$ cat src/rtl/mux2to1_reg_if.sv
// Bus bundle for mux2to1_reg: selector inputs, qualifiers and the result/status outputs.
// master drives data and select; slave is the selector itself.
interface mux2to1_reg_if #(
  parameter int WIDTH     = 1,
  parameter int CNT_WIDTH = 16
);

  logic [WIDTH-1:0]     in0;
  logic [WIDTH-1:0]     in1;
  logic                 sel;
  logic                 in_valid;
  logic                 cnt_clr;
  logic [WIDTH-1:0]     out;
  logic                 out_valid;
  logic [CNT_WIDTH-1:0] switch_cnt;

  modport master (
    output in0,
    output in1,
    output sel,
    output in_valid,
    output cnt_clr,
    input  out,
    input  out_valid,
    input  switch_cnt
  );

  modport slave (
    input  in0,
    input  in1,
    input  sel,
    input  in_valid,
    input  cnt_clr,
    output out,
    output out_valid,
    output switch_cnt
  );

endinterface

$ cat src/rtl/mux2to1_reg.sv
// Parameterised 2:1 data selector with optional output register, valid tracking
// and a saturating counter of accepted select changes.
module mux2to1_reg #(
  parameter int WIDTH        = 1,
  parameter int CNT_WIDTH    = 16,
  parameter bit REGISTER_OUT = 1'b1
) (
  input logic          clk,
  input logic          rst_n,
  mux2to1_reg_if.slave bus
);

  localparam logic [CNT_WIDTH-1:0] CNT_MAX = {CNT_WIDTH{1'b1}};

  logic [WIDTH-1:0]     mux_sel;

  logic                 out_valid_q;
  logic                 out_valid_d;
  logic                 last_sel_q;
  logic                 last_sel_d;
  logic                 last_sel_valid_q;
  logic                 last_sel_valid_d;
  logic [CNT_WIDTH-1:0] switch_cnt_q;
  logic [CNT_WIDTH-1:0] switch_cnt_d;
  logic                 switch_hit;

  assign mux_sel = bus.sel ? bus.in1 : bus.in0;

  // A change only counts against a select value that was itself accepted.
  assign switch_hit = bus.in_valid && last_sel_valid_q && (bus.sel != last_sel_q);

  always_comb begin
    out_valid_d      = bus.in_valid;
    last_sel_d       = last_sel_q;
    last_sel_valid_d = last_sel_valid_q;
    switch_cnt_d     = switch_cnt_q;

    if (bus.in_valid) begin
      last_sel_d       = bus.sel;
      last_sel_valid_d = 1'b1;
    end

    if (bus.cnt_clr) begin
      switch_cnt_d = '0;
    end else if (switch_hit && (switch_cnt_q != CNT_MAX)) begin
      switch_cnt_d = switch_cnt_q + 1'b1;
    end
  end

  always_ff @(posedge clk or negedge rst_n) begin
    if (!rst_n) begin
      out_valid_q      <= 1'b0;
      last_sel_q       <= 1'b0;
      last_sel_valid_q <= 1'b0;
      switch_cnt_q     <= '0;
    end else begin
      out_valid_q      <= out_valid_d;
      last_sel_q       <= last_sel_d;
      last_sel_valid_q <= last_sel_valid_d;
      switch_cnt_q     <= switch_cnt_d;
    end
  end

  generate
    if (REGISTER_OUT) begin : g_reg_out
      logic [WIDTH-1:0] out_q;
      logic [WIDTH-1:0] out_d;

      always_comb begin
        out_d = out_q;
        if (bus.in_valid) begin
          out_d = mux_sel;
        end
      end

      always_ff @(posedge clk or negedge rst_n) begin
        if (!rst_n) begin
          out_q <= '0;
        end else begin
          out_q <= out_d;
        end
      end

      assign bus.out = out_q;
    end else begin : g_comb_out
      // Unregistered mode follows the inputs directly; out_valid stays registered.
      assign bus.out = mux_sel;
    end
  endgenerate

  assign bus.out_valid  = out_valid_q;
  assign bus.switch_cnt = switch_cnt_q;

endmodule

$ cat src/flat_wrapper.sv
// flat-port wrapper written by rule: the top's interface ports become plain ports
module mux2to1_reg_flat 
#(
  parameter int WIDTH        = 1,
  parameter int CNT_WIDTH    = 16,
  parameter bit REGISTER_OUT = 1'b1
)
  (clk, rst_n, bus_in0, bus_in1, bus_sel, bus_in_valid, bus_cnt_clr, bus_out, bus_out_valid, bus_switch_cnt);
  mux2to1_reg_if #(.WIDTH(WIDTH), .CNT_WIDTH(CNT_WIDTH)) bus_i ();
  input logic clk;
  input logic rst_n;
  input wire logic [$bits(bus_i.in0)-1:0] bus_in0;
  input wire logic [$bits(bus_i.in1)-1:0] bus_in1;
  input wire logic [$bits(bus_i.sel)-1:0] bus_sel;
  input wire logic [$bits(bus_i.in_valid)-1:0] bus_in_valid;
  input wire logic [$bits(bus_i.cnt_clr)-1:0] bus_cnt_clr;
  output wire logic [$bits(bus_i.out)-1:0] bus_out;
  output wire logic [$bits(bus_i.out_valid)-1:0] bus_out_valid;
  output wire logic [$bits(bus_i.switch_cnt)-1:0] bus_switch_cnt;
  assign bus_i.in0 = bus_in0;
  assign bus_i.in1 = bus_in1;
  assign bus_i.sel = bus_sel;
  assign bus_i.in_valid = bus_in_valid;
  assign bus_i.cnt_clr = bus_cnt_clr;
  assign bus_out = bus_i.out;
  assign bus_out_valid = bus_i.out_valid;
  assign bus_switch_cnt = bus_i.switch_cnt;
  mux2to1_reg #(.WIDTH(WIDTH), .CNT_WIDTH(CNT_WIDTH), .REGISTER_OUT(REGISTER_OUT)) u_core (.clk(clk), .rst_n(rst_n), .bus(bus_i));
endmodule
$ cat config.mk
export PLATFORM = asap7
export DESIGN_NAME = mux2to1_reg_flat
export DESIGN_NICKNAME = d
export VERILOG_FILES = /design/src/rtl/mux2to1_reg_if.sv /design/src/rtl/mux2to1_reg.sv /design/src/flat_wrapper.sv
export SDC_FILE = /design/constraint.sdc
export NUM_CORES = 1
export LEC_CHECK = 0
export BUFFER_PORTS_ARGS = -buffer_cell BUFx2_ASAP7_75t_R
export CAP_MARGIN = 20
export CORE_MARGIN = 2.5
export CORE_UTILIZATION = 24
export CORNER = TC
export DETAILED_ROUTE_END_ITERATION = 6
export SLEW_MARGIN = 5
export SYNTH_ARGS = -nofsm -noshare
export SYNTH_HDL_FRONTEND = slang
export SYNTH_SLANG_ARGS = --single-unit
export TNS_END_PERCENT = 1
$ cat constraint.sdc
# times in ps, capacitances in fF
create_clock -name clk -period 260 [get_ports clk]
set_clock_uncertainty 15 [all_clocks]
set_input_delay 39 -clock clk [delete_from_list [all_inputs] [get_ports clk]]
set_output_delay 39 -clock clk [all_outputs]
set_load 10 [all_outputs]
==> results of run 1 <==
## routing by layer
| layer | wire [µm] | GRT usage (%) |
|---|---|---|
| M5 | 27 | 1.30 |
| M7 | 0 | 0 |
| M6 | 0 | 0 |
| M3 | 218 | 6.20 |
| M4 | 27 | 0.971 |
| M2 | 153 | 5.13 |
## registers in the layout (all words and copies together) (netlist names)
| register | flops |
|---|---|
| u_core.bus.out | 1 |
| u_core.bus.out_valid | 1 |
| u_core.bus.switch_cnt | 16 |
| u_core.last_sel_q | 1 |
| u_core.last_sel_valid_q | 1 |
## kinds of logic after synthesis
kind of cell           count (synthesis)
buffers and inverters                 27
other                                  1
flip-flops                            20
AND/OR/NAND/NOR                       53
XOR/XNOR                               1
AO/OA/AOI/OAI                         24
## cell usage after synthesis (3+ instances only)
cell                     instances
NOR2x1_ASAP7_75t_R               6
AND5x1_ASAP7_75t_R               8
BUFx2_ASAP7_75t_R                3
DFFASRHQNx1_ASAP7_75t_R         20
OR4x1_ASAP7_75t_R                6
AND3x1_ASAP7_75t_R               5
OA211x2_ASAP7_75t_R              3
INVx1_ASAP7_75t_R               22
AO21x1_ASAP7_75t_R               9
NAND2x1_ASAP7_75t_R              6
AND3x2_ASAP7_75t_R               5
AND4x1_ASAP7_75t_R               3
NOR3x1_ASAP7_75t_R               4
## metrics by stage
| stage | total power, mW | cells | util, % | instance area [µm²] | worst slack (ps) |
|---|---|---|---|---|---|
| 2_1_floorplan | 0.0797 | 145 | - | 18.9 | -35.1 |
| 3_3_place_gp | 0.0917 | 256 | 34.1 | 24.5 | -13.0 |
| 3_5_place_dp | 0.0919 | 256 | 34.1 | 24.5 | -15.2 |
| 4_1_cts | 0.146 | 265 | 35.2 | 25.3 | -16.4 |
| 5_1_grt | 0.151 | 265 | 35.6 | 25.6 | -23.8 |
| 6_report | 0.145 | 265 | 35.6 | 25.6 | -16.5 |
## cells in the final DEF, fill, tap and decap left out, types with 2 or more instances in the layout
cell,n
BUFx3_ASAP7_75t_R,32
DFFASRHQNx1_ASAP7_75t_R,20
AND3x2_ASAP7_75t_R,6
BUFx6f_ASAP7_75t_R,3
OR5x1_ASAP7_75t_R,2
AO21x1_ASAP7_75t_R,9
AND2x2_ASAP7_75t_R,2
BUFx2_ASAP7_75t_R,27
INVx1_ASAP7_75t_R,21
OR3x1_ASAP7_75t_R,2
AOI21x1_ASAP7_75t_R,2
OA31x2_ASAP7_75t_R,2
TIEHIx1_ASAP7_75t_R,20
AO31x2_ASAP7_75t_R,2
AOI211x1_ASAP7_75t_R,2
OR2x2_ASAP7_75t_R,2
NAND2x1_ASAP7_75t_R,6
AND3x1_ASAP7_75t_R,4
NOR2x1_ASAP7_75t_R,6
OA21x2_ASAP7_75t_R,2
NOR3x1_ASAP7_75t_R,4
AND4x1_ASAP7_75t_R,3
OR4x1_ASAP7_75t_R,6
OA211x2_ASAP7_75t_R,3
AND5x1_ASAP7_75t_R,8
## worst max-delay path, cell delays in order (launching register included)
cell	delay [ps]
DFFASRHQNx1_ASAP7_75t_R	66
OR5x1_ASAP7_75t_R	56
OR4x1_ASAP7_75t_R	50
BUFx6f_ASAP7_75t_R	30
NAND2x1_ASAP7_75t_R	15
AND3x2_ASAP7_75t_R	28
## report_power, final
part           switching [mW]  total, mW  internal [mW]
combinational          0.0208     0.0345         0.0136
clock                  0.0283     0.0531         0.0248
sequential            0.00114     0.0576         0.0564
total                  0.0503      0.145         0.0948
## worst max path at each step
stage                              start                        to
6_report       u_core.bus.switch_cnt[14]  u_core.bus.switch_cnt[0]
2_1_floorplan  u_core.bus.switch_cnt[14]  u_core.bus.switch_cnt[3]
3_3_place_gp   u_core.bus.switch_cnt[14]  u_core.bus.switch_cnt[6]
5_1_grt        u_core.bus.switch_cnt[14]  u_core.bus.switch_cnt[1]
3_5_place_dp   u_core.bus.switch_cnt[14]  u_core.bus.switch_cnt[6]
4_1_cts        u_core.bus.switch_cnt[14]  u_core.bus.switch_cnt[0]
## what timing repair did
action                     CTS  global route
gates resized for setup      2             8
pin swaps                    3             5
hold endpoints to repair    23             0
setup endpoints to repair   15            20
hold buffers                 5             0
## final cells by class
type / instances / share of cell area [%]
clock buffer: 4 / 1.54
inverter: 22 / 3.82
multi-input combinational: 78 / 35.0
sequential: 20 / 29.6
tap: 62 / 7.07
tie: 20 / 3.42
timing repair buffer: 59 / 19.5
==> impl_metrics.yaml, run 1 <==
outcome:
  status: "finished with violations"
  failed_checks: "negative setup slack"
synth:
  simple_gate_area_share_of_the_yosys_netlist_pct: 30.9
  synth.yosys.warnings: 1
  synth.yosys.seq_area_share_pct: 42.1
  synth_compound_gate_area_share_pct: 17.1
  synth_top_area_share_pct: 42.1
  synth.area.top_cells: "DFFASRHQNx1_ASAP7_75t_R, INVx1_ASAP7_75t_R, AND5x1_ASAP7_75t_R, AO21x1_ASAP7_75t_R, NOR3x1_ASAP7_75t_R"
  synth_adder_area_share_pct: 0
  synth.ff_latch_count: 20
  synth_area_leader_cell: "DFFASRHQNx1_ASAP7_75t_R"
  syn-mean-instance-area_um2: 0.143
  synth_cell_types: 29
  post_synthesis_instance_area_um2: 18.0
  postSynth.topFlopCell: "DFFASRHQNx1_ASAP7_75t_R"
  dominant_combinational_cell_family_by_area_after_synthesis: "simple AND/OR/NAND/NOR gates"
  xor_and_xnor_fraction_of_the_mapped_netlist_area_pct: 0.890
  ys_async_sr_fraction_pct: 100
  syn-instance-count: 126
cts:
  clk_root_buf: "BUFx2_ASAP7_75t_R"
  clk_pin_slew_worst_paths_ps: 35
  cts-root-to-sink-buffers: 2
  post_cts_setup_buffers: 0
  numClockSinks: 20
  cts-htree-levels: 1
  clock_tree_from_tritoncts: "done"
  tritoncts_buffers: 3
  clk_latency_ps: 47
critical_path:
  sort_of_element_at_the_end_of_the_critical_path: "flip-flop"
  worst-endpoint-required_ps: 277
  critical_path_class: "reg -> reg"
  critPathLaunchType: "flip-flop"
  worstPathArrival_ps: 293
  critical_path.reg2reg.endpoint: "u_core.bus.switch_cnt[0]"
  rrSetupSlack_ps: -17
  r2r.worst_path.cells: 5
  path_max_fanout: 12
  regToRegStartpoint: "u_core.bus.switch_cnt[14]"
final_layout:
  area_growth_syn_to_layout_pct: 41.9
  diodes: 0
  filler_cell_count: 380
  layout.area.seq_um2: 7.58
  post_route_cells_drive_above_1_share_pct: 41.9
  multi_input_area_um2: 8.95
  final_nets: 211
worst_hold_path:
  hold-path-cell-count: 3
  hold_path_sink: "u_core.bus.switch_cnt[12]"
  hp-class: "in -> reg"
  hold_path.startpoint: "bus_cnt_clr"
route:
  routed-via-count: 1454
  wl_um: 427
  routed_wire_length_per_instance_um: 1.61
  drc: 0
  drtPass1Iterations: 2
  initialDrtViolationCount: 12
  antenna_left: 0
  vias_per_cell: 5.49
grt:
  track_usage_pct: 2.81
  globalRoute.totalOverflow: 0
  grt_max_degree: 21
  first_pass_grt_wire_length_um: 662
  vias_in_the_first_global_route: 1371
floorplan:
  floorplan_die_area_um2: 187
  chipWidth_um: 13.7
  placeableCoreArea_um2: 71.9
  floorplan.initialDensity_pct: 25.1
  io_pins: 25
  fp-row-count: 31
  chipHeight_um: 13.7
timing:
  timing.hold.ws_ps: 4.88
  period_share_pct: 106
  report.final.slew_viol_count: 0
  totalNegativeSetupSlack_ps: -103
  worst_slew_pin_slew_ps: 86.5
  worst_slew_margin_relative_to_its_limit_pct: 73.0
  report.final.setup_viol: 9
  timing.final.ws_setup_ps: -16.5
  layout_min_cycle_time_ps: 277
  unrepaired_setup_endpoints_after_global_routing: "true"
  fmax_mhz: 3620
  timing_hold_violations_final: 0
pwr:
  power.density_cell_area_nw_per_um2: 5670
  p_leak_nw: 21.2
  irDropWorstVdd_v: 0.00218
run:
  max_cap_violations: 0
placement:
  place.gp.congestion: 0.506
  hpwl_um: 354
  numPortBuffers: 24
No activity file was read; power rests on OpenSTA's default activity.
==> inputs of run 2 (changes only) <==
ABC_AREA = 1   (was default)
==> impl_metrics.yaml, run 2 <==
outcome:
  status: "complete, no violations"
critical_path:
  critPathLaunchType: "flip-flop"
  timing.critical_path.slowest_cell_delay_ps: 67
  slowest_stage: "DFFASRHQNx1_ASAP7_75t_R"
  crit_start: "u_core.bus.switch_cnt[2]"
  regToRegStartpoint: "u_core.bus.switch_cnt[2]"
  critical_path_class: "reg -> reg"
  path_max_fanout: 5
  worstPathArrival_ps: 280
  sort_of_element_at_the_end_of_the_critical_path: "flip-flop"
  worstPathCellList: "BUFx3, NOR2x2, NAND2x2, NOR2x2, AOI21x1, BUFx3, XOR2x2, NOR2x1"
  worst-endpoint-required_ps: 281
route:
  wl_um: 445
  vias_per_cell: 4.93
  routed-via-count: 1517
  drc: 0
  antenna_left: 0
  drtPass1Iterations: 2
  initialDrtViolationCount: 18
  routed_wire_length_per_instance_um: 1.44
floorplan:
  placeableCoreArea_um2: 85.8
  io_pins: 25
  chipWidth_um: 14.4
  floorplan.initialDensity_pct: 24.7
  floorplan_die_area_um2: 207
  fp-row-count: 34
  chipHeight_um: 14.4
pwr:
  p_sw_uw: 103
  comb_power_share_pct: 46.4
  clockPowerShare_pct: 20.2
  p_leak_nw: 22.8
  cell_internal_pwr_uw: 124
  p_sw_share_pct: 45.4
  power.density_cell_area_nw_per_um2: 7720
  irDropWorstVdd_v: 0.00172
  p_seq_share_pct: 33.3
synth:
  synth_top_area_share_pct: 35.9
  postSynth.topFlopCell: "DFFASRHQNx1_ASAP7_75t_R"
  syn-instance-count: 159
  ys_async_sr_fraction_pct: 100
  synth.yosys.seq_area_share_pct: 35.9
  synth_common_cells: "INVx1_ASAP7_75t_R, NOR2x1_ASAP7_75t_R, NAND2x1_ASAP7_75t_R, DFFASRHQNx1_ASAP7_75t_R, AOI21x1_ASAP7_75t_R"
  synth.area.top_cells: "DFFASRHQNx1_ASAP7_75t_R, NOR2x1_ASAP7_75t_R, NAND2x1_ASAP7_75t_R, AOI21x1_ASAP7_75t_R, INVx1_ASAP7_75t_R"
  synth.yosys.warnings: 1
  synth_area_leader_cell: "DFFASRHQNx1_ASAP7_75t_R"
  post_synthesis_instance_area_um2: 21.1
  syn-mean-instance-area_um2: 0.133
  synth.ff_latch_count: 20
  synth_cell_types: 24
timing:
  layout_min_cycle_time_ps: 259
  worst_slew_margin_relative_to_its_limit_pct: 70.0
  fmax_mhz: 3860
  worst_slew_pin_slew_ps: 96.1
  timing_hold_violations_final: 0
  period_share_pct: 99.6
  timing.hold.ws_ps: 1.27
  report.final.setup_viol: 0
  totalNegativeSetupSlack_ps: 0
  report.final.slew_viol_count: 0
  unrepaired_setup_endpoints_after_global_routing: "true"
grt:
  grt_max_degree: 21
  globalRoute.totalOverflow: 0
  vias_in_the_first_global_route: 1469
  track_usage_pct: 2.64
  first_pass_grt_wire_length_um: 710
final_layout:
  area_growth_syn_to_layout_pct: 39.4
  post_route_cells_drive_above_1_share_pct: 37.9
  diodes: 0
  final_nets: 248
  largest_register_ffs: 16
  filler_cell_count: 437
  commonest_cells_after_routing_fill_and_taps_aside: "BUFx3_ASAP7_75t_R, INVx1_ASAP7_75t_R, NOR2x1_ASAP7_75t_R, NAND2x1_ASAP7_75t_R"
  final_common_cell: "BUFx3_ASAP7_75t_R"
cts:
  tritoncts_buffers: 3
  cts-root-to-sink-buffers: 2
  clk_pin_slew_worst_paths_ps: 39
  numClockSinks: 20
  clk_latency_ps: 50
  clock_tree_from_tritoncts: "done"
  cts-htree-levels: 1
  clk_root_buf: "BUFx2_ASAP7_75t_R"
worst_hold_path:
  hold_path.startpoint: "bus_cnt_clr"
  hp-class: "in -> reg"
placement:
  hpwl_um: 370
  numPortBuffers: 24
  place.gp.congestion: 0.534
run:
  max_cap_violations: 0
[run 2: repair_timing]
| item | 4_1_cts | 5_1_grt |
|---|---|---|
| hold buffers | 3 | 1 |
| gates resized for setup | 13 | 17 |
| endpoints found under the hold margin | 21 | 1 |
| setup buffers | 2 | 1 |
| endpoints found under the setup margin | 10 | 27 |
| pin swaps | 2 | 6 |
[run 2: per-layer routing]
| metal | share of wire (%) | wire length (µm) | GRT usage [%] |
|---|---|---|---|
| M2 | 42 | 185 | 5.73 |
| M3 | 49 | 216 | 5.29 |
| M4 | 7.6 | 34 | 1.18 |
| M5 | 2.0 | 9 | 0.536 |
| M6 | 0 | 0 | 0 |
| M7 | 0 | 0 | 0 |
[run 2: stage by stage]
step / worst slack (ps) / area, µm² / total power, mW / utilization (%) / cells
4_1_cts: -3.15 / 28.9 / 0.225 / 33.7 / 306
3_3_place_gp: 4.72 / 27.9 / 0.178 / 32.5 / 297
3_5_place_dp: 3.36 / 27.9 / 0.178 / 32.5 / 297
2_1_floorplan: -29.7 / 22.0 / 0.150 / - / 178
6_report: 0.918 / 29.5 / 0.228 / 34.4 / 308
5_1_grt: -8.81 / 29.5 / 0.236 / 34.4 / 308
[run 2: worst paths after layout]
check | end | slack (ps) | cells past startpoint
max in group asynchronous | u_core.bus.switch_cnt[12] | 192 | 3
worst max-delay path | u_core.bus.switch_cnt[0] | 0.9 | 8
worst min register to register | u_core.last_sel_valid_q | 40 | 1
min in group asynchronous | u_core.bus.switch_cnt[3] | 8 | 3
worst min-delay path | u_core.bus.switch_cnt[12] | 1 | 3
worst max register to register | u_core.bus.switch_cnt[0] | 0.9 | 8
[run 2: cell type report]
class / instances / area [µm²] / area share [%]
Tie cell: 20 / 0.875 / 2.97
Clock inverter: 1 / 0.0729 / 0.247
Sequential cell: 20 / 7.58 / 25.7
Clock buffer: 3 / 0.219 / 0.742
Timing Repair Buffer: 63 / 5.74 / 19.5
Tap cell: 68 / 1.98 / 6.73
Inverter: 28 / 1.28 / 4.35
Multi-Input combinational cell: 105 / 11.7 / 39.8
[run 2: cell families after synthesis]
logic type	after synthesis	share of synthesized area, %
and+or+nand+nor	69	33.4
buffers and inverters	33	9.31
AOI/OAI and AO/OA	28	15.1
DFF	20	35.9
xor gates and xnor gates	8	6.07
other	1	0.207
[run 2: power by group through the flow]
stage | Sequential [mW] | Combinational [mW] | Clock (mW)
final | 0.0759 | 0.106 | 0.0460
after global routing | 0.0764 | 0.111 | 0.0494
after CTS | 0.0760 | 0.102 | 0.0469
after detailed placement | 0.0784 | 0.0999 | 0
after global placement | 0.0782 | 0.0996 | 0
after floorplan | 0.0817 | 0.0686 | 0
[run 2: worst max-delay path, delay by kind of cell (launching register included)]
kind	cells	cell delay (ps)
buffers and inverters	2	54
xor gates and xnor gates	1	29
and+or+nand+nor	4	51
AOI/OAI and AO/OA	1	28
DFF	1	67
